This run uses the IHP SG13G2 PDK with a modified .lib file. The gates' delay, capacitance and power values were changed, so the results differ from those of the original IHP SG13G2. The other PDK files (.lef, .gds, wire RC) are unchanged.

`src/rtl/serial_subtractor_pkg.sv`:
```
// Shared types and helpers for the bit-serial subtractor.
// No logic; no latency; no backpressure.
package serial_subtractor_pkg;

    typedef enum logic [1:0] {
        IDLE = 2'd0,
        RUN  = 2'd1,
        DONE = 2'd2
    } state_t;

    // Counter width able to hold 0..width.
    function automatic int cnt_w(input int width);
        return $clog2(width + 1);
    endfunction

endpackage

```
`src/rtl/serial_subtractor_fs_cell.sv`:
```
// Combinational 1-bit full subtractor: d = a - b - bi, bo = borrow out.
// Zero latency; no backpressure.
module fs_cell (
    input  logic a,
    input  logic b,
    input  logic bi,
    output logic d,
    output logic bo
);

    assign d  = a ^ b ^ bi;
    assign bo = (~a & b) | (~(a ^ b) & bi);

endmodule

```
`src/rtl/serial_subtractor.sv`:
```
// Bit-serial a - b - borrow_in over WIDTH bits, one bit per clock, borrow-chainable.
// Latency WIDTH cycles from accepting edge to done; start is ignored while busy.
module serial_subtractor
    import serial_subtractor_pkg::*;
#(
    parameter int WIDTH = 8
) (
    input  logic             clk,
    input  logic             rst,
    input  logic             start,
    input  logic             chain,
    input  logic [WIDTH-1:0] a,
    input  logic [WIDTH-1:0] b,
    input  logic             bin,
    output logic             busy,
    output logic             done,
    output logic [WIDTH-1:0] diff,
    output logic             bout
);

    localparam int CNT_W = cnt_w(WIDTH);

    state_t           state;
    state_t           state_nxt;
    logic [WIDTH-1:0] sh_a;
    logic [WIDTH-1:0] sh_b;
    logic [WIDTH-1:0] diff_nxt;
    logic [CNT_W-1:0] cnt;
    logic             br;
    logic             d;
    logic             bo;
    logic             accept;
    logic             last;

    assign accept = start && (state != RUN);
    assign last   = (cnt == CNT_W'(WIDTH - 1));

    fs_cell u_fs_cell (
        .a  (sh_a[0]),
        .b  (sh_b[0]),
        .bi (br),
        .d  (d),
        .bo (bo)
    );

    always_comb begin
        state_nxt = state;
        case (state)
            IDLE:    if (accept) state_nxt = RUN;
            RUN:     if (last)   state_nxt = DONE;
            DONE:    state_nxt = accept ? RUN : IDLE;
            default: state_nxt = IDLE;
        endcase
    end

    // New bit enters at the MSB so the first processed bit ends up at bit 0.
    always_comb begin
        diff_nxt            = diff >> 1;
        diff_nxt[WIDTH-1]   = d;
    end

    always_ff @(posedge clk or posedge rst) begin
        if (rst) begin
            state <= IDLE;
            sh_a  <= '0;
            sh_b  <= '0;
            cnt   <= '0;
            br    <= 1'b0;
            diff  <= '0;
            bout  <= 1'b0;
        end else begin
            state <= state_nxt;
            if (accept) begin
                sh_a <= a;
                sh_b <= b;
                cnt  <= '0;
                br   <= chain ? bout : bin;
                diff <= '0;
            end else if (state == RUN) begin
                sh_a <= sh_a >> 1;
                sh_b <= sh_b >> 1;
                cnt  <= cnt + 1'b1;
                br   <= bo;
                diff <= diff_nxt;
                if (last) bout <= bo;
            end
        end
    end

    assign busy = (state == RUN);
    assign done = (state == DONE);

endmodule

```
`config.mk`:
```
export PLATFORM = ihp-sg13g2
export DESIGN_NAME = serial_subtractor
export DESIGN_NICKNAME = d
export VERILOG_FILES = /design/src/rtl/serial_subtractor_pkg.sv /design/src/rtl/serial_subtractor_fs_cell.sv /design/src/rtl/serial_subtractor.sv
export SDC_FILE = /design/constraint.sdc
export NUM_CORES = 1
export LEC_CHECK = 0
export BUFFER_PORTS_ARGS = -buffer_cell sg13g2_buf_2
export CELL_PAD_IN_SITES_DETAIL_PLACEMENT = 1
export CELL_PAD_IN_SITES_GLOBAL_PLACEMENT = 1
export CORE_MARGIN = 25
export CORE_UTILIZATION = 27
export CTS_CLUSTER_DIAMETER = 60
export DETAILED_ROUTE_END_ITERATION = 8
export LIB_FILES = /design/modified/sg13g2_stdcell_typ_1p20V_25C.lib
export MAX_ROUTING_LAYER = Metal4
export PLACE_DENSITY_LB_ADDON = 0.1
export SLEW_MARGIN = 10
export SYNTH_ARGS = -nofsm -noshare
export SYNTH_HDL_FRONTEND = slang
export SYNTH_SLANG_ARGS = --single-unit
export TNS_END_PERCENT = 1
```
`constraint.sdc`:
```
create_clock -name clk -period 0.8 [get_ports clk]
set_input_delay 0.16 -clock clk [delete_from_list [all_inputs] [get_ports clk]]
set_output_delay 0.16 -clock clk [all_outputs]
set_load 0.05 [all_outputs]
```
`ihp-sg13g2_excerpts/config.mk`:
```
# Excerpt of ihp-sg13g2/config.mk
# A value set with ?= is a default, which the design's own settings replace.
export DONT_USE_CELLS += \
sg13g2_lgcp_1 \
sg13g2_sighold \
sg13g2_slgcp_1 \
sg13g2_dfrbp_2
export CORE_MARGIN ?= 17.5
export PLACE_DENSITY ?= 0.65
export MIN_ROUTING_LAYER    ?= Metal2
export MAX_ROUTING_LAYER    ?= Metal5
```
`ihp-sg13g2_excerpts/tech.lef`:
```
# Excerpt of ihp-sg13g2/lef/sg13g2_tech.lef
LAYER Metal1
  TYPE ROUTING ;
  DIRECTION HORIZONTAL ;
  PITCH 0.42 ;
  WIDTH 0.16 ;
END Metal1
LAYER Metal2
  TYPE ROUTING ;
  DIRECTION VERTICAL ;
  PITCH 0.48 ;
  WIDTH 0.20 ;
END Metal2
LAYER Metal3
  TYPE ROUTING ;
  DIRECTION HORIZONTAL ;
  PITCH 0.42 ;
  WIDTH 0.20 ;
END Metal3
LAYER Metal4
  TYPE ROUTING ;
  DIRECTION VERTICAL ;
  PITCH 0.48 ;
  WIDTH 0.20 ;
END Metal4
LAYER Metal5
  TYPE ROUTING ;
  DIRECTION HORIZONTAL ;
  PITCH 0.42 ;
  WIDTH 0.20 ;
END Metal5
# Excerpt of ihp-sg13g2/lef/sg13g2_stdcell.lef
SITE CoreSite
  CLASS CORE ;
  SIZE 0.48 BY 3.78 ;
END CoreSite
```
`ihp-sg13g2_excerpts/setRC.tcl`:
```
# Excerpt of ihp-sg13g2/setRC.tcl
# Resistance in kohm and capacitance in pF, per um of wire. Final timing uses extracted values instead.
set_layer_rc -layer Metal2 -resistance 2.53519E-03 -capacitance 1.69121E-04
set_layer_rc -layer Metal3 -resistance 1.54329E-03 -capacitance 1.82832E-04
set_layer_rc -layer Metal4 -resistance 6.31424E-04 -capacitance 1.66454E-04
set_layer_rc -layer Metal5 -resistance 6.84051E-04 -capacitance 8.57431E-05
set_wire_rc -signal -resistance 2.07259E-03 -capacitance 1.73072E-04
set_wire_rc -clock -resistance 2.48603E-03 -capacitance 1.44812E-04
```
`ihp-sg13g2_excerpts/modified/cells.lib`:
```
/* Modified .lib (not the original IHP SG13G2 values) */
/* Excerpt of the modified library that the flow read. Cells: for some kinds of gate, the type with
   the most instances after synthesis of the first run. It also covers part of the worst setup path
   after layout of the first run. Delay tables are given for some arcs of that path, cut to the rows
   and columns near its slews and loads. The other tables are samples, cut to their first index
   points. Everything else is left out. */
/* /design/modified/sg13g2_stdcell_typ_1p20V_25C.lib (modified) */
library (sg13g2_stdcell_typ_1p20V_25C) {
  delay_model : table_lookup;
  capacitive_load_unit (1,pf);
  leakage_power_unit : "1pW";
  time_unit : "1ns";
  voltage_unit : "1V";
  nom_voltage : 1.2;
  power_lut_template (POWER_7x7ds1) {
    variable_1 : input_transition_time;
    variable_2 : total_output_net_capacitance;
  }
  lu_table_template (TIMING_DELAY_7x7ds1) {
    variable_1 : input_net_transition;
    variable_2 : total_output_net_capacitance;
  }
  power_lut_template (passive_POWER_7x1ds1) {
    variable_1 : input_transition_time;
  }
  cell (sg13g2_a21oi_1) {
    area : 9.072;
    cell_leakage_power : 218.651;
    pin (Y) {
      direction : "output";
      function : "!((A1*A2)+B1)";
      timing () {
        related_pin : "A1";
        timing_sense : negative_unate;
        timing_type : combinational;
        cell_rise (TIMING_DELAY_7x7ds1) {
          index_1 ("0.0186, 0.0966");
          index_2 ("0.001, 0.0234, 0.039");
          values ( \
            "0.03659, 0.139388, 0.209614", \
            "0.0566653, 0.164706, 0.235263" \
          );
        }
      }
    }
    pin (A1) {
      direction : "input";
      capacitance : 0.0029235;
    }
    pin (A2) {
      direction : "input";
      capacitance : 0.00295801;
    }
    pin (B1) {
      direction : "input";
      capacitance : 0.00279194;
    }
  }
  cell (sg13g2_and2_1) {
    area : 9.072;
    cell_leakage_power : 214.672;
    pin (X) {
      direction : "output";
      function : "(A*B)";
      timing () {
        related_pin : "A";
        timing_sense : positive_unate;
        timing_type : combinational;
        cell_rise (TIMING_DELAY_7x7ds1) {
          index_1 ("0.0186, 0.0966");
          index_2 ("0.001, 0.0234");
          values ( \
            "0.053038, 0.108066", \
            "0.0787898, 0.134596" \
          );
        }
      }
    }
    pin (A) {
      direction : "input";
      capacitance : 0.00216118;
    }
    pin (B) {
      direction : "input";
      capacitance : 0.0021557;
    }
  }
  cell (sg13g2_buf_2) {
    area : 9.072;
    cell_leakage_power : 448.416;
    pin (X) {
      direction : "output";
      function : "A";
      timing () {
        related_pin : "A";
        timing_sense : positive_unate;
        timing_type : combinational;
        cell_rise (TIMING_DELAY_7x7ds1) {
          index_1 ("0.0186, 0.0966, 0.174");
          index_2 ("0.001, 0.0468");
          values ( \
            "0.0409299, 0.0921275", \
            "0.0682611, 0.120248", \
            "0.0859451, 0.139013" \
          );
        }
      }
    }
    pin (A) {
      direction : "input";
      capacitance : 0.00272403;
    }
  }
  cell (sg13g2_dfrbpq_1) {
    area : 48.9888;
    cell_leakage_power : 1097.61;
    pin (Q) {
      direction : "output";
      function : "IQ";
      timing () {
        related_pin : "CLK";
        timing_sense : non_unate;
        timing_type : rising_edge;
        cell_fall (TIMING_DELAY_7x7ds1) {
          index_1 ("0.0186, 0.0966");
          index_2 ("0.001, 0.0234");
          values ( \
            "0.100285, 0.135927", \
            "0.124731, 0.160454" \
          );
        }
      }
    }
    pin (CLK) {
      direction : "input";
      capacitance : 0.00213265;
      internal_power () {
        rise_power (passive_POWER_7x1ds1) {
          index_1 ("0.0186, 0.0966");
          values ( \
            "0.0119305, 0.0115133" \
          );
        }
      }
    }
    pin (D) {
      direction : "input";
      capacitance : 0.00109311;
    }
    pin (RESET_B) {
      direction : "input";
      capacitance : 0.00391673;
    }
    ff (IQ,IQN) {
      clear : "RESET_B'";
      clocked_on : "CLK";
      next_state : "D";
    }
  }
  cell (sg13g2_inv_1) {
    area : 5.4432;
    cell_leakage_power : 97.0249;
    pin (Y) {
      direction : "output";
      function : "!(A)";
    }
    pin (A) {
      direction : "input";
      capacitance : 0.00243733;
    }
  }
  cell (sg13g2_inv_4) {
    area : 10.8864;
    pin (Y) {
      direction : "output";
      function : "!(A)";
      timing () {
        related_pin : "A";
        timing_sense : negative_unate;
        timing_type : combinational;
        cell_rise (TIMING_DELAY_7x7ds1) {
          index_1 ("0.0186, 0.0966");
          index_2 ("0.001, 0.0936");
          values ( \
            "0.0130338, 0.0658395", \
            "0.0242315, 0.0989227" \
          );
        }
      }
    }
    pin (A) {
      direction : "input";
      capacitance : 0.00953793;
    }
  }
  cell (sg13g2_mux2_1) {
    area : 18.144;
    cell_leakage_power : 487.751;
    pin (X) {
      direction : "output";
      function : "(!S*A0)+(S*A1)";
      timing () {
        related_pin : "A0";
        timing_sense : positive_unate;
        timing_type : combinational;
        cell_rise (TIMING_DELAY_7x7ds1) {
          index_1 ("0.0186, 0.0966, 0.174");
          index_2 ("0.001, 0.0234, 0.039");
          values ( \
            "0.068431, 0.1296, 0.168049", \
            "0.0991918, 0.160649, 0.199182", \
            "0.120124, 0.182355, 0.221012" \
          );
        }
      }
    }
    pin (A0) {
      direction : "input";
      capacitance : 0.00219663;
    }
    pin (A1) {
      direction : "input";
      capacitance : 0.00227884;
    }
    pin (S) {
      direction : "input";
      capacitance : 0.00398974;
    }
  }
  cell (sg13g2_nand2_1) {
    area : 7.2576;
    cell_leakage_power : 193.365;
    pin (Y) {
      direction : "output";
      function : "!(A*B)";
      internal_power () {
        related_pin : "B";
        rise_power (POWER_7x7ds1) {
          index_1 ("0.0186, 0.0966");
          index_2 ("0.001, 0.0234, 0.039");
          values ( \
            "0.00339513, 0.00365192, 0.00360896", \
            "0.00312961, 0.00341498, 0.00342403" \
          );
        }
      }
    }
    pin (A) {
      direction : "input";
      capacitance : 0.00268391;
    }
    pin (B) {
      direction : "input";
      capacitance : 0.00276965;
    }
  }
  cell (sg13g2_nand2b_2) {
    area : 14.5152;
    pin (Y) {
      direction : "output";
      function : "!(!A_N*B)";
      timing () {
        related_pin : "A_N";
        timing_sense : positive_unate;
        timing_type : combinational;
        cell_fall (TIMING_DELAY_7x7ds1) {
          index_1 ("0.0186, 0.0966, 0.174");
          index_2 ("0.001, 0.0468, 0.078");
          values ( \
            "0.049686, 0.111057, 0.150435", \
            "0.0722083, 0.133712, 0.17314", \
            "0.087638, 0.149899, 0.189341" \
          );
        }
      }
    }
    pin (A_N) {
      direction : "input";
      capacitance : 0.0020457;
    }
    pin (B) {
      direction : "input";
      capacitance : 0.00522256;
    }
  }
  cell (sg13g2_nor3_2) {
    area : 16.3296;
    cell_leakage_power : 269.279;
    pin (Y) {
      direction : "output";
      function : "!(A+B+C)";
      timing () {
        related_pin : "A";
        timing_sense : negative_unate;
        timing_type : combinational;
        cell_rise (TIMING_DELAY_7x7ds1) {
          index_1 ("0.0186, 0.0966");
          index_2 ("0.001, 0.0468");
          values ( \
            "0.0516671, 0.20314", \
            "0.0702189, 0.223385" \
          );
        }
      }
    }
    pin (A) {
      direction : "input";
      capacitance : 0.00593248;
    }
    pin (B) {
      direction : "input";
      capacitance : 0.00592435;
    }
    pin (C) {
      direction : "input";
      capacitance : 0.00573901;
    }
  }
  cell (sg13g2_o21ai_1) {
    area : 9.072;
    cell_leakage_power : 272.276;
    pin (Y) {
      direction : "output";
      function : "!((A1+A2)*B1)";
      timing () {
        related_pin : "A1";
        timing_sense : negative_unate;
        timing_type : combinational;
        cell_rise (TIMING_DELAY_7x7ds1) {
          index_1 ("0.0186, 0.0966, 0.174");
          index_2 ("0.001, 0.0234, 0.039");
          values ( \
            "0.0414417, 0.138649, 0.20521", \
            "0.0591159, 0.15874, 0.225477", \
            "0.0706081, 0.175934, 0.242915" \
          );
        }
      }
      internal_power () {
        related_pin : "B1";
        rise_power (POWER_7x7ds1) {
          index_1 ("0.0186, 0.0966, 0.174");
          index_2 ("0.001, 0.0234");
          values ( \
            "0.00182971, 0.00238457", \
            "0.00166401, 0.00212956", \
            "0.00182421, 0.00197327" \
          );
        }
      }
    }
    pin (A1) {
      direction : "input";
      capacitance : 0.00296696;
    }
    pin (A2) {
      direction : "input";
      capacitance : 0.00293973;
    }
    pin (B1) {
      direction : "input";
      capacitance : 0.00282447;
    }
  }
  cell (sg13g2_xor2_1) {
    area : 14.5152;
    cell_leakage_power : 266.136;
    pin (X) {
      direction : "output";
      function : "(A^B)";
      timing () {
        related_pin : "A";
        timing_sense : non_unate;
        timing_type : combinational;
        cell_rise (TIMING_DELAY_7x7ds1) {
          index_1 ("0.0186, 0.0966");
          index_2 ("0.001, 0.0234");
          values ( \
            "0.0540281, 0.175414", \
            "0.0803524, 0.205866" \
          );
        }
      }
    }
    pin (A) {
      direction : "input";
      capacitance : 0.00591763;
    }
    pin (B) {
      direction : "input";
      capacitance : 0.00528968;
    }
  }
}
```
The following results are with the modified .lib, not the original.
== Word level (Yosys, flattened, before mapping) ==
Index checks and enable logic that the tools add are counted.

* Register bits after elaboration: 32
* Input port bits: 21
* Word-level logic and storage cells: 42

* Add/subtract/negate cells: 1
* Equality and inequality tests: 6
* Mux-type cells: 15
* Bitwise logic cells: 8
* Reductions and logical operators: 5

{| class="wikitable"
|+ Operators by type and width
! operator !! count
|-
| two-way mux 8 bit || 6
|-
| two-way mux 4 bit || 2
|-
| one-hot mux 2 bit (3 select lines) || 1
|-
| adder 4 x 1 -> 4 bit, second input constant || 1
|-
| == test 4 x 3 -> 1 bit, second input constant || 1
|-
| two-way mux 1 bit || 4
|-
| two-way mux 2 bit || 2
|-
| inequality test 2 x 1 -> 1 bit, second input constant || 2
|-
| NOT 1 bit || 3
|-
| AND reduction 3 bit || 1
|-
| bitwise AND 1 bit || 2
|-
| == test 2 x 1 -> 1 bit, second input constant || 1
|-
| == test 2 bit, second input constant || 1
|-
| zero test 2 bit || 1
|-
| inequality test 2 bit, second input constant || 1
|-
| AND reduction 2 bit || 1
|-
| nonzero test 2 bit || 1
|-
| XOR 1 bit || 2
|-
| logical AND 1 bit || 1
|-
| bitwise OR 1 bit || 1
|}

== Depth between registers and ports, before layout ==
Gate-level depths: netlist of the first run.

* Depth in word-level cells: 6
* Depth in mapped cells: 6
* Mapped depth without buffers: 4

== Modules after synthesis ==
Synthesis of the first run repeated with hierarchy kept, for this count alone.

* Cell total of the unflattened synthesis: 159
* Area, all modules: 2705.3 um^2

{| class="wikitable"
|+ Modules (own cells, without submodules)
! module !! instances !! cells each !! area each (um^2) !! sequential area each (um^2)
|-
| serial_subtractor || 1 || 154 || 2652.7 || 1567.6
|-
| fs_cell || 1 || 5 || 52.6 || 0.0
|}

== Worst setup path after synthesis of the first run ==
Ideal clock, no wire load.

* Kind: reg2out
* Start point: register state[1]
* End point: output busy
* Data arrival time: 413 ps
* Data required time: 640 ps
* Path slack: 227 ps
* Stages on the path, launching flop included: 6
* Cell sequence: dfrbpq_1 > nand2b_2 > buf_8 > inv_4 > buf_8 > buf_2

* Longest elaborated chain between the ends: 1

{| class="wikitable"
|+ RTL lines
! what !! RTL line !! text
|-
| start, declared || serial_subtractor.sv:23 || <nowiki>state_t state;</nowiki>
|-
| start signal, assigned || serial_subtractor.sv:72 || <nowiki>state <= state_nxt;</nowiki>
|-
| == test 2 x 1 -> 1 bit || serial_subtractor.sv:90 || <nowiki>assign busy = (state == RUN);</nowiki>
|-
| end, declared || serial_subtractor.sv:15 || <nowiki>output logic busy,</nowiki>
|}

Every way passes these cells.

== Worst setup path in the final report of the first run ==
Same ends and word-level chain as after synthesis.

== The excerpt's cells in the synthesized netlist of the first run ==
{| class="wikitable"
|+ Instances and area
! cell type !! count !! total area (um^2)
|-
| nand2_1 || 34 || 246.8
|-
| dfrbpq_1 || 32 || 1567.6
|-
| o21ai_1 || 27 || 244.9
|-
| a21oi_1 || 17 || 154.2
|-
| and2_1 || 14 || 127.0
|-
| mux2_1 || 6 || 108.9
|-
| buf_2 || 6 || 54.4
|-
| xor2_1 || 2 || 29.0
|-
| inv_1 || 2 || 10.9
|-
| nor3_2 || 1 || 16.3
|-
| nand2b_2 || 1 || 14.5
|-
| inv_4 || 1 || 10.9
|-
| other types (9) || 14 || 165.1
|-
| all cells || 157 || 2750.6
|}

== Worst setup path after layout of the first run, arc by arc ==
With extracted wires. A load is pins plus wire; the timer also models wire resistance, so a delay can differ from the table's value at that load.

* Kind: reg2out
* Clock arrival at the launching flip-flop: 0.1547 ns

{| class="wikitable"
|+ Arcs
! cell type !! pins !! edge in and out !! wire delay to the input (ns) !! input slew (ns) !! fanout !! load capacitance (pF) !! arc delay (ns)
|-
| dfrbpq_1 || CLK to Q || rise to fall || 0.0000 || 0.0248 || 2 || 0.0058 || 0.1098
|-
| nand2b_2 || A_N to Y || fall to fall || 0.0000 || 0.0177 || 4 || 0.0301 || 0.0881
|-
| inv_4 || A to Y || fall to rise || 0.0005 || 0.0602 || 7 || 0.0320 || 0.0403
|-
| buf_2 || A to X || rise to rise || 0.0005 || 0.0355 || 8 || 0.0322 || 0.0816
|-
| buf_4 || A to X || rise to rise || 0.0005 || 0.0548 || 1 || 0.0545 || 0.0972
|}

* Data arrival time: 0.5746 ns
* Data required time: 0.6400 ns
* Path slack: 0.0654 ns

The following results are with the modified .lib, not the original.
==> impl_metrics.ini, run 1 <==
[run_status]
run_status = complete, no violations

[cts]
cts_buffers = 9
path_clk_slew_ns = 0.03
cts.hold.buffers_added = 0
cts_root_buf = buf_4
post-cts-setup-buffer-count = 0
clk_latency_ns = 0.16
cts.sinks = 32
cts_buffer_depth = 2
cts_tree = built
cts_htree_levels = 3

[placement]
globalplace.congestion = 0.596
port_buffers = 31
placed_area_sq_um = 3070
hpwl_microns = 4180
dp_cells = 196

[synthesis]
syn_nets = 178
avgSynthCellArea_sq_um = 17.5
synth.distinct_cells = 21
yosysWarningCount = 1
yosysSeqAreaShare_pct = 57.0
syn_inst = 157
synth_seq_cells = 32
synth_area_sq_um = 2750

[cells_and_area]
final_common_cell = nand2_1
finalNonFillerCells = 205
diodes = 0
nFillCells = 715
areaGrowthSynthToFinish_pct = 16.5
design_area_sq_um = 3200
mostFrequentLayoutCells = 34 x nand2_1, 33 x buf_2, 32 x dfrbpq_1
nNetsFinal = 228
drive_above_1_share_pct = 23.9
fin_util_pct = 32.5

[critical_path]
crit_fanout = 8
critPathArrivalTime_ns = 0.57
ff2ff_setup_slack_ns = 0.22
crit_path_start_kind = register
cp.required_ns = 0.64
critical_path_class = register to output pin
reg2regPathDepth = 6
endpoint_kind = output pin
reg2reg_from = state[1]$_DFFE_PP0P_
timing.rr.end = sh_b[1]$_DFFE_PP0P_

[drt]
dr_total_vias = 1172
drt_first_iter_violations = 49
antenna_left = 0
routed_wl_microns = 5430
drt_pass1_iterations = 6
routed_via_density = 5.72
wl_per_cell_microns = 26.5
drc = 0

[floorplanning]
core_region_area_sq_um = 9860
dieArea_sq_um = 22800
io_pins = 32
die_height_microns = 151
num_rows = 26
initial_utilization_pct = 27.9
tap-cell-count = 0
die_w_microns = 151

[min_path]
hold_class = primary input to register
holdPathStages = 3
holdPathEnd = sh_b[7]$_DFFE_PP0P_
min-delay-start = b[7]

[timing]
hold_violations = 0
tightest_slew_ns = 0.145
max_freq_mhz = 1360
setup_viol = 0
setup_tns_ns = 0
final.period_utilization_pct = 91.8
slew_headroom_pct = 94.2
drv_fanout = 0
drv_slew = 0
finalCriticalPeriod_ns = 0.735
skew_ns = 0.00249
grt_setup_unrepaired = no

[job]
drv_cap = 0

[power_and_ir_drop]
p_total_w = 0.00663
p_sw_w = 0.00159
p_per_area_nw_per_um2 = 2070
power.internal_w = 0.00503
p_leak_nw = 535
p_comb_share_pct = 29.1
seqPwrFrac_pct = 54.5
sw_frac_of_total_pct = 24.0
clockPowerShare_pct = 16.4
vdd_drop_max_mv = 12.8

[global_routing]
grt_pass1_vias = 1339
grt.total_usage_pct = 5.04
grt-ovfl-total = 0
antenna_found_initial = 0
grt_max_degree = 9
grt_pass1_wl_microns = 8760
critical path, stage by stage (launching register included):
cell	delay [ns]
dfrbpq_1	0.11
nand2b_2	0.09
inv_4	0.04
buf_2	0.08
buf_4	0.10
synthesized netlist by cell type (all sizes together):
library cell	count	area (sq um)
nand3	5	45.4
buf	10	123
nor2	1	7.26
a21o	1	12.7
o21ai	27	245
nor2b	1	9.07
a21oi	17	154
xnor2	1	14.5
inv	4	29.0
and2	14	127
nor3	1	16.3
dfrbpq	32	1570
mux2	6	109
nand2	34	247
nand2b	1	14.5
xor2	2	29.0
logic make-up after synthesis:
logic type      count (synthesis)  share of synthesized area [%]
compound gates                 45                           15.0
xor+xnor                        3                           1.58
buf+inv                        14                           5.54
flops                          32                           57.0
mux                             6                           3.96
simple gates                   57                           17.0
worst max path at each step:
stage                         startpoint                to  slack (ns)  cells after the start
finish              state[1]$_DFFE_PP0P_              busy        0.07                      4
global route        state[1]$_DFFE_PP0P_              busy       0.008                      4
CTS                 state[1]$_DFFE_PP0P_              busy        0.03                      4
detailed placement                 start    br$_DFFE_PP0P_        0.15                      4
global placement                   start    br$_DFFE_PP0P_        0.17                      4
floorplan                            rst  bout$_DFFE_PP0P_        0.21                      1
power by group through the flow:
| stage | Clock [W] | Sequential [W] | Combinational (W) |
|---|---|---|---|
| after CTS | 0.00112 | 0.00362 | 0.00194 |
| after global placement | 0 | 0.00362 | 0.00190 |
| final | 0.00109 | 0.00361 | 0.00193 |
| after global routing | 0.00118 | 0.00369 | 0.00211 |
| after floorplan | 0 | 0.00388 | 0.00118 |
| after detailed placement | 0 | 0.00364 | 0.00194 |
layer usage:
| metal | GRT usage (%) | routed length (microns) |
|---|---|---|
| Metal3 | 5.58 | 2410 |
| Metal4 | 0 | 5 |
| Metal2 | 9.38 | 3010 |
| Metal5 | - | 0 |
final cells by class:
class | count | area, sq um | area share (%)
sequential | 32 | 1570 | 48.9
clock buffer | 9 | 131 | 4.08
multi-input combinational | 111 | 1030 | 32.2
timing repair buffer | 49 | 446 | 13.9
inverter | 4 | 29.0 | 0.906
what timing repair did:
item / in CTS / in global routing
resized for setup: 0 / 1
setup endpoints to repair: 0 / 1
endpoints found under the hold margin: 0 / 0
sequential cells by signal, summed over array words and instances, names as in the netlist:
register,cells
diff,8
sh_a,8
sh_b,8
cnt,4
state,2
bout,1
br,1
through the flow:
| stage | setup slack [ns] | hold slack [ns] |
|---|---|---|
| final | 0.0654 | 0.116 |
| after global routing | 0.00792 | 0.104 |
| after CTS | 0.0322 | 0.110 |
| after detailed placement | 0.146 | 0.167 |
| after global placement | 0.168 | 0.163 |
| after floorplan | 0.206 | 0.159 |
No activity file was read; power rests on OpenSTA's default activity.
==> run 2: changes to the inputs <==
--- a/config.mk
+++ b/config.mk
@@ -8,8 +8,8 @@
 export BUFFER_PORTS_ARGS = -buffer_cell sg13g2_buf_2
 export CELL_PAD_IN_SITES_DETAIL_PLACEMENT = 1
 export CELL_PAD_IN_SITES_GLOBAL_PLACEMENT = 1
-export CORE_MARGIN = 25
-export CORE_UTILIZATION = 27
+export CORE_MARGIN = 24
+export CORE_UTILIZATION = 43
 export CTS_CLUSTER_DIAMETER = 60
 export DETAILED_ROUTE_END_ITERATION = 8
 export LIB_FILES = /design/modified/sg13g2_stdcell_typ_1p20V_25C.lib
The following results are with the modified .lib, not the original.
==> run 2 against run 1 <==
  * Die area fell by 28%
  * First-iteration DRC count rose by 49%
  * Combinational power barely moved
  * Clock skew barely moved
  * Hold slack improved by 0.011 ns
  * Critical path type unchanged
  * Largest cell class unchanged
  * Largest power group unchanged
==> impl_metrics.ini, run 2 (synthesized netlist as in run 1, its figures left out) <==
[run_status]
run_status = complete, no violations

[timing]
final.period_utilization_pct = 87.5
drv_slew = 0
setup_tns_ns = 0
hold_violations = 0
skew_ns = 0.00224
holdWs_ns = 0.127
slew_headroom_pct = 94.4
setup_viol = 0
max_freq_mhz = 1430
finalCriticalPeriod_ns = 0.700
tightest_slew_ns = 0.140
grt_setup_unrepaired = no
drv_fanout = 0

[drt]
wl_metal4_microns = 13
drc = 0
antenna_left = 0
routed_wl_microns = 5340
dr_total_vias = 1186
drt_first_iter_violations = 73
drt_pass1_iterations = 4
wl_per_cell_microns = 25.7
wl_metal2_microns = 3290
routed_via_density = 5.70
metal3_length_microns = 2030

[global_routing]
grt_use_metal3_pct = 6.68
grt.total_usage_pct = 6.85
grt_max_degree = 9
grt_pass1_vias = 1337
grt_busiest_layer = Metal2
grt-ovfl-total = 0
grt_use_metal2_pct = 13.9
grt_pass1_wl_microns = 8650
metal4_usage_pct = 0
antenna_found_initial = 0

[min_path]
hold_class = primary input to register

[cts]
cts_htree_levels = 3
cts.sinks = 32
path_clk_slew_ns = 0.03
cts_tree = built
cts_resized = 0
cts_root_buf = buf_4
post-cts-setup-buffer-count = 0
cts_buffer_depth = 2
cts_buffers = 9
cts.hold.buffers_added = 0
clk_latency_ns = 0.15

[placement]
placed_area_sq_um = 3080
port_buffers = 31
globalplace.congestion = 0.580
hpwl_microns = 4200

[floorplanning]
die_w_microns = 128
dieArea_sq_um = 16400
num_rows = 20
initial_utilization_pct = 45.7
core_region_area_sq_um = 6020
die_height_microns = 128
io_pins = 32
tap-cell-count = 0

[cells_and_area]
reg_top3 = diff x8, sh_a x8, sh_b x8
design_area_sq_um = 3210
fin_util_pct = 53.3
mostFrequentLayoutCells = 34 x nand2_1, 33 x buf_2, 32 x dfrbpq_1
final_common_cell = nand2_1
nFillCells = 425
nNetsFinal = 231
areaGrowthSynthToFinish_pct = 16.8
diodes = 0
drive_above_1_share_pct = 22.6

[power_and_ir_drop]
p_per_area_nw_per_um2 = 2060
p_leak_nw = 244
vdd_drop_max_mv = 9.62

[critical_path]
endpoint_kind = output pin
crit_fanout = 8
critPathArrivalTime_ns = 0.54
critical_path_class = register to output pin
crit_path_start_kind = register
cp.required_ns = 0.64

[job]
drv_cap = 0
-- run 2: power by group --
part	switching, W	internal (W)
sequential	0.000274	0.00334
clock	0.000332	0.000743
combinational	0.00100	0.000924
-- run 2: per-layer routing --
metal | vias up | part of all wire (%)
Metal2 | 530 | 62
Metal4 | 0 | 0.24
Metal1 | 651 | -
Metal3 | 5 | 38
Metal5 | - | 0
-- run 2: path summary, 6_finish.rpt --
path | startpoint | depth (start not counted) | slack (ns) | endpoint
hold / removal | a[7] | 3 | 0.13 | sh_a[7]$_DFFE_PP0P_
setup reg to reg | state[1]$_DFFE_PP0P_ | 4 | 0.19 | bout$_DFFE_PP0P_
min in group asynchronous | rst | 2 | 0.19 | cnt[0]$_DFFE_PP0P_
max in group asynchronous | rst | 4 | 0.40 | sh_b[3]$_DFFE_PP0P_
hold reg to reg | sh_b[3]$_DFFE_PP0P_ | 2 | 0.17 | sh_b[2]$_DFFE_PP0P_
setup / recovery | state[1]$_DFFE_PP0P_ | 4 | 0.10 | busy
-- run 2: area by class of cell --
type                       count  area [sq um]  share of cell area [%]
multi-input combinational    111          1030                    32.1
clock buffer                   9           131                    4.07
sequential                    32          1570                    48.8
timing repair buffer          52           454                    14.1
inverter                       4          29.0                   0.904
-- run 2: stage by stage --
stage	cells	total power (W)	worst slack, ns
2_1_floorplan	157	0.00507	0.206
6_report	208	0.00662	0.100
4_1_cts	208	0.00667	0.0790
3_5_place_dp	199	0.00559	0.169
5_1_grt	208	0.00698	0.0394
3_3_place_gp	199	0.00549	0.196
-- run 2: critical path, stage by stage (launching register included) --
cell and delay [ns]:
dfrbpq_1 0.11, nand2b_2 0.07, inv_4 0.04, buf_1 0.06
buf_2 0.10
==> run 3: changes to the inputs <==
--- a/config.mk
+++ b/config.mk
@@ -5,7 +5,7 @@
 export SDC_FILE = /design/constraint.sdc
 export NUM_CORES = 1
 export LEC_CHECK = 0
-export BUFFER_PORTS_ARGS = -buffer_cell sg13g2_buf_2
+export BUFFER_PORTS_ARGS = -buffer_cell sg13g2_buf_4
 export CELL_PAD_IN_SITES_DETAIL_PLACEMENT = 1
 export CELL_PAD_IN_SITES_GLOBAL_PLACEMENT = 1
 export CORE_MARGIN = 24
The following results are with the modified .lib, not the original.
==> run 3 against run 2 <==
  * Design area is 4.9% higher
  * Sequential cell count unchanged
  * Fmax up 11%
  * Clock skew rose by 0.00091 ns
  * Global-route usage is essentially flat
  * Non-clock buffer count rose by 1
  * Clock power is essentially flat
  * Highest routed layer unchanged
  * Clock-buffer cell count is the same
  * Routed wire length down 0.69%
  * Combinational power is 10% higher
  * Critical endpoint unchanged
==> impl_metrics.ini, run 3 (synthesized netlist as in run 1, its figures left out) <==
[cts]
cts_tree = built
clk_latency_ns = 0.15
cts_buffers = 9
cts_htree_levels = 3
cts_resized = 0
path_clk_slew_ns = 0.02
cts_root_buf = buf_4
cts_buffer_depth = 2
cts.hold.buffers_added = 0
post-cts-setup-buffer-count = 0
cts.sinks = 32

[min_path]
hold_class = primary input to register

[cells_and_area]
diodes = 0
fin_util_pct = 55.9
final-seq-area_sq_um = 1570
nFillCells = 412
drive_above_1_share_pct = 21.1
areaGrowthSynthToFinish_pct = 22.4
nNetsFinal = 232
reg_top3 = diff x8, sh_a x8, sh_b x8
design_area_sq_um = 3370
mostFrequentLayoutCells = 40 x buf_4, 34 x nand2_1, 32 x dfrbpq_1
multi_input_area_sq_um = 1030
final_common_cell = buf_4

[job]
drv_cap = 0

[drt]
dr_total_vias = 1199
drt_pass1_iterations = 4
routed_wl_microns = 5300
drc = 0
drt_first_iter_violations = 64
wl_per_cell_microns = 25.4
antenna_left = 0
routed_via_density = 5.74

[floorplanning]
io_pins = 32
dieArea_sq_um = 16400
initial_utilization_pct = 45.7
core_region_area_sq_um = 6020
num_rows = 20
tap-cell-count = 0
die_w_microns = 128
die_height_microns = 128

[timing]
drv_slew = 0
tightest_slew_ns = 0.147
final.period_utilization_pct = 78.9
setup_tns_ns = 0
finalCriticalPeriod_ns = 0.632
max_freq_mhz = 1580
drv_fanout = 0
setup_viol = 0
grt_setup_unrepaired = no
slew_headroom_pct = 94.2
holdWs_ns = 0.125
hold_violations = 0
skew_ns = 0.00315

[critical_path]
crit_fanout = 8
endpoint_kind = output pin
crit_path_start_kind = register
cp.required_ns = 0.64
critical_path_class = register to output pin
critPathArrivalTime_ns = 0.47

[global_routing]
antenna_found_initial = 0
grt_max_degree = 9
grt_pass1_wl_microns = 8640
grt.total_usage_pct = 6.86
grt_pass1_vias = 1356
grt-ovfl-total = 0

[placement]
placed_area_sq_um = 3240
globalplace.congestion = 0.581
port_buffers = 31
hpwl_microns = 4120

[run_status]
run_status = complete, no violations

[power_and_ir_drop]
vdd_drop_max_mv = 8.78
p_leak_nw = 244
p_per_area_nw_per_um2 = 2030
==> run 3: cell types whose count changed in the layout (fill, tap and decap cells not counted), sizes merged <==
cell and change:
buf +1
==> run 3: metal layers <==
layer | routed length (microns) | GRT usage [%] | vias to the layer above
Metal4 | 34 | 0 | 0
Metal1 | - | - | 657
Metal5 | 0 | - | -
Metal2 | 3190 | 13.2 | 532
Metal3 | 2080 | 7.27 | 10
==> run 3: path summary, 6_finish.rpt <==
path                       slack, ns            startpoint                   to  depth (start not counted)
max                             0.17  state[1]$_DFFE_PP0P_                 busy                          3
min                             0.12                  b[7]  sh_b[7]$_DFFE_PP0P_                          3
max reg2reg                     0.18  state[1]$_DFFE_PP0P_     bout$_DFFE_PP0P_                          4
min reg2reg                     0.17   sh_b[7]$_DFFE_PP0P_  sh_b[6]$_DFFE_PP0P_                          2
max in group asynchronous       0.38                   rst  sh_a[7]$_DFFE_PP0P_                          3
min in group asynchronous       0.23                   rst  sh_a[5]$_DFFE_PP0P_                          2
==> run 3: worst max-delay path, cell delays in order, from the launching register on <==
cell and delay [ns]:
dfrbpq_1 0.11, nand2b_2 0.07, inv_4 0.04, buf_4 0.09
==> run 3: final cells by class <==
cell class / instances / area share (%)
Sequential cell: 32 / 46.6
Multi-Input combinational cell: 111 / 30.6
Timing Repair Buffer: 53 / 18.1
Clock buffer: 9 / 3.88
Inverter: 4 / 0.862
==> run 3: where the power goes <==
group          switching, W  internal (W)
logic               0.00101       0.00112
clock network      0.000329      0.000744
registers          0.000285       0.00334
total               0.00162       0.00520
==> run 3: through the flow <==
| stage | power [W] | std cells | setup slack (ns) |
|---|---|---|---|
| global placement | 0.00570 | 200 | 0.174 |
| finish | 0.00682 | 209 | 0.168 |
| global route | 0.00718 | 209 | 0.127 |
| CTS | 0.00688 | 209 | 0.154 |
| floorplan | 0.00507 | 157 | 0.206 |
| detailed placement | 0.00578 | 200 | 0.155 |
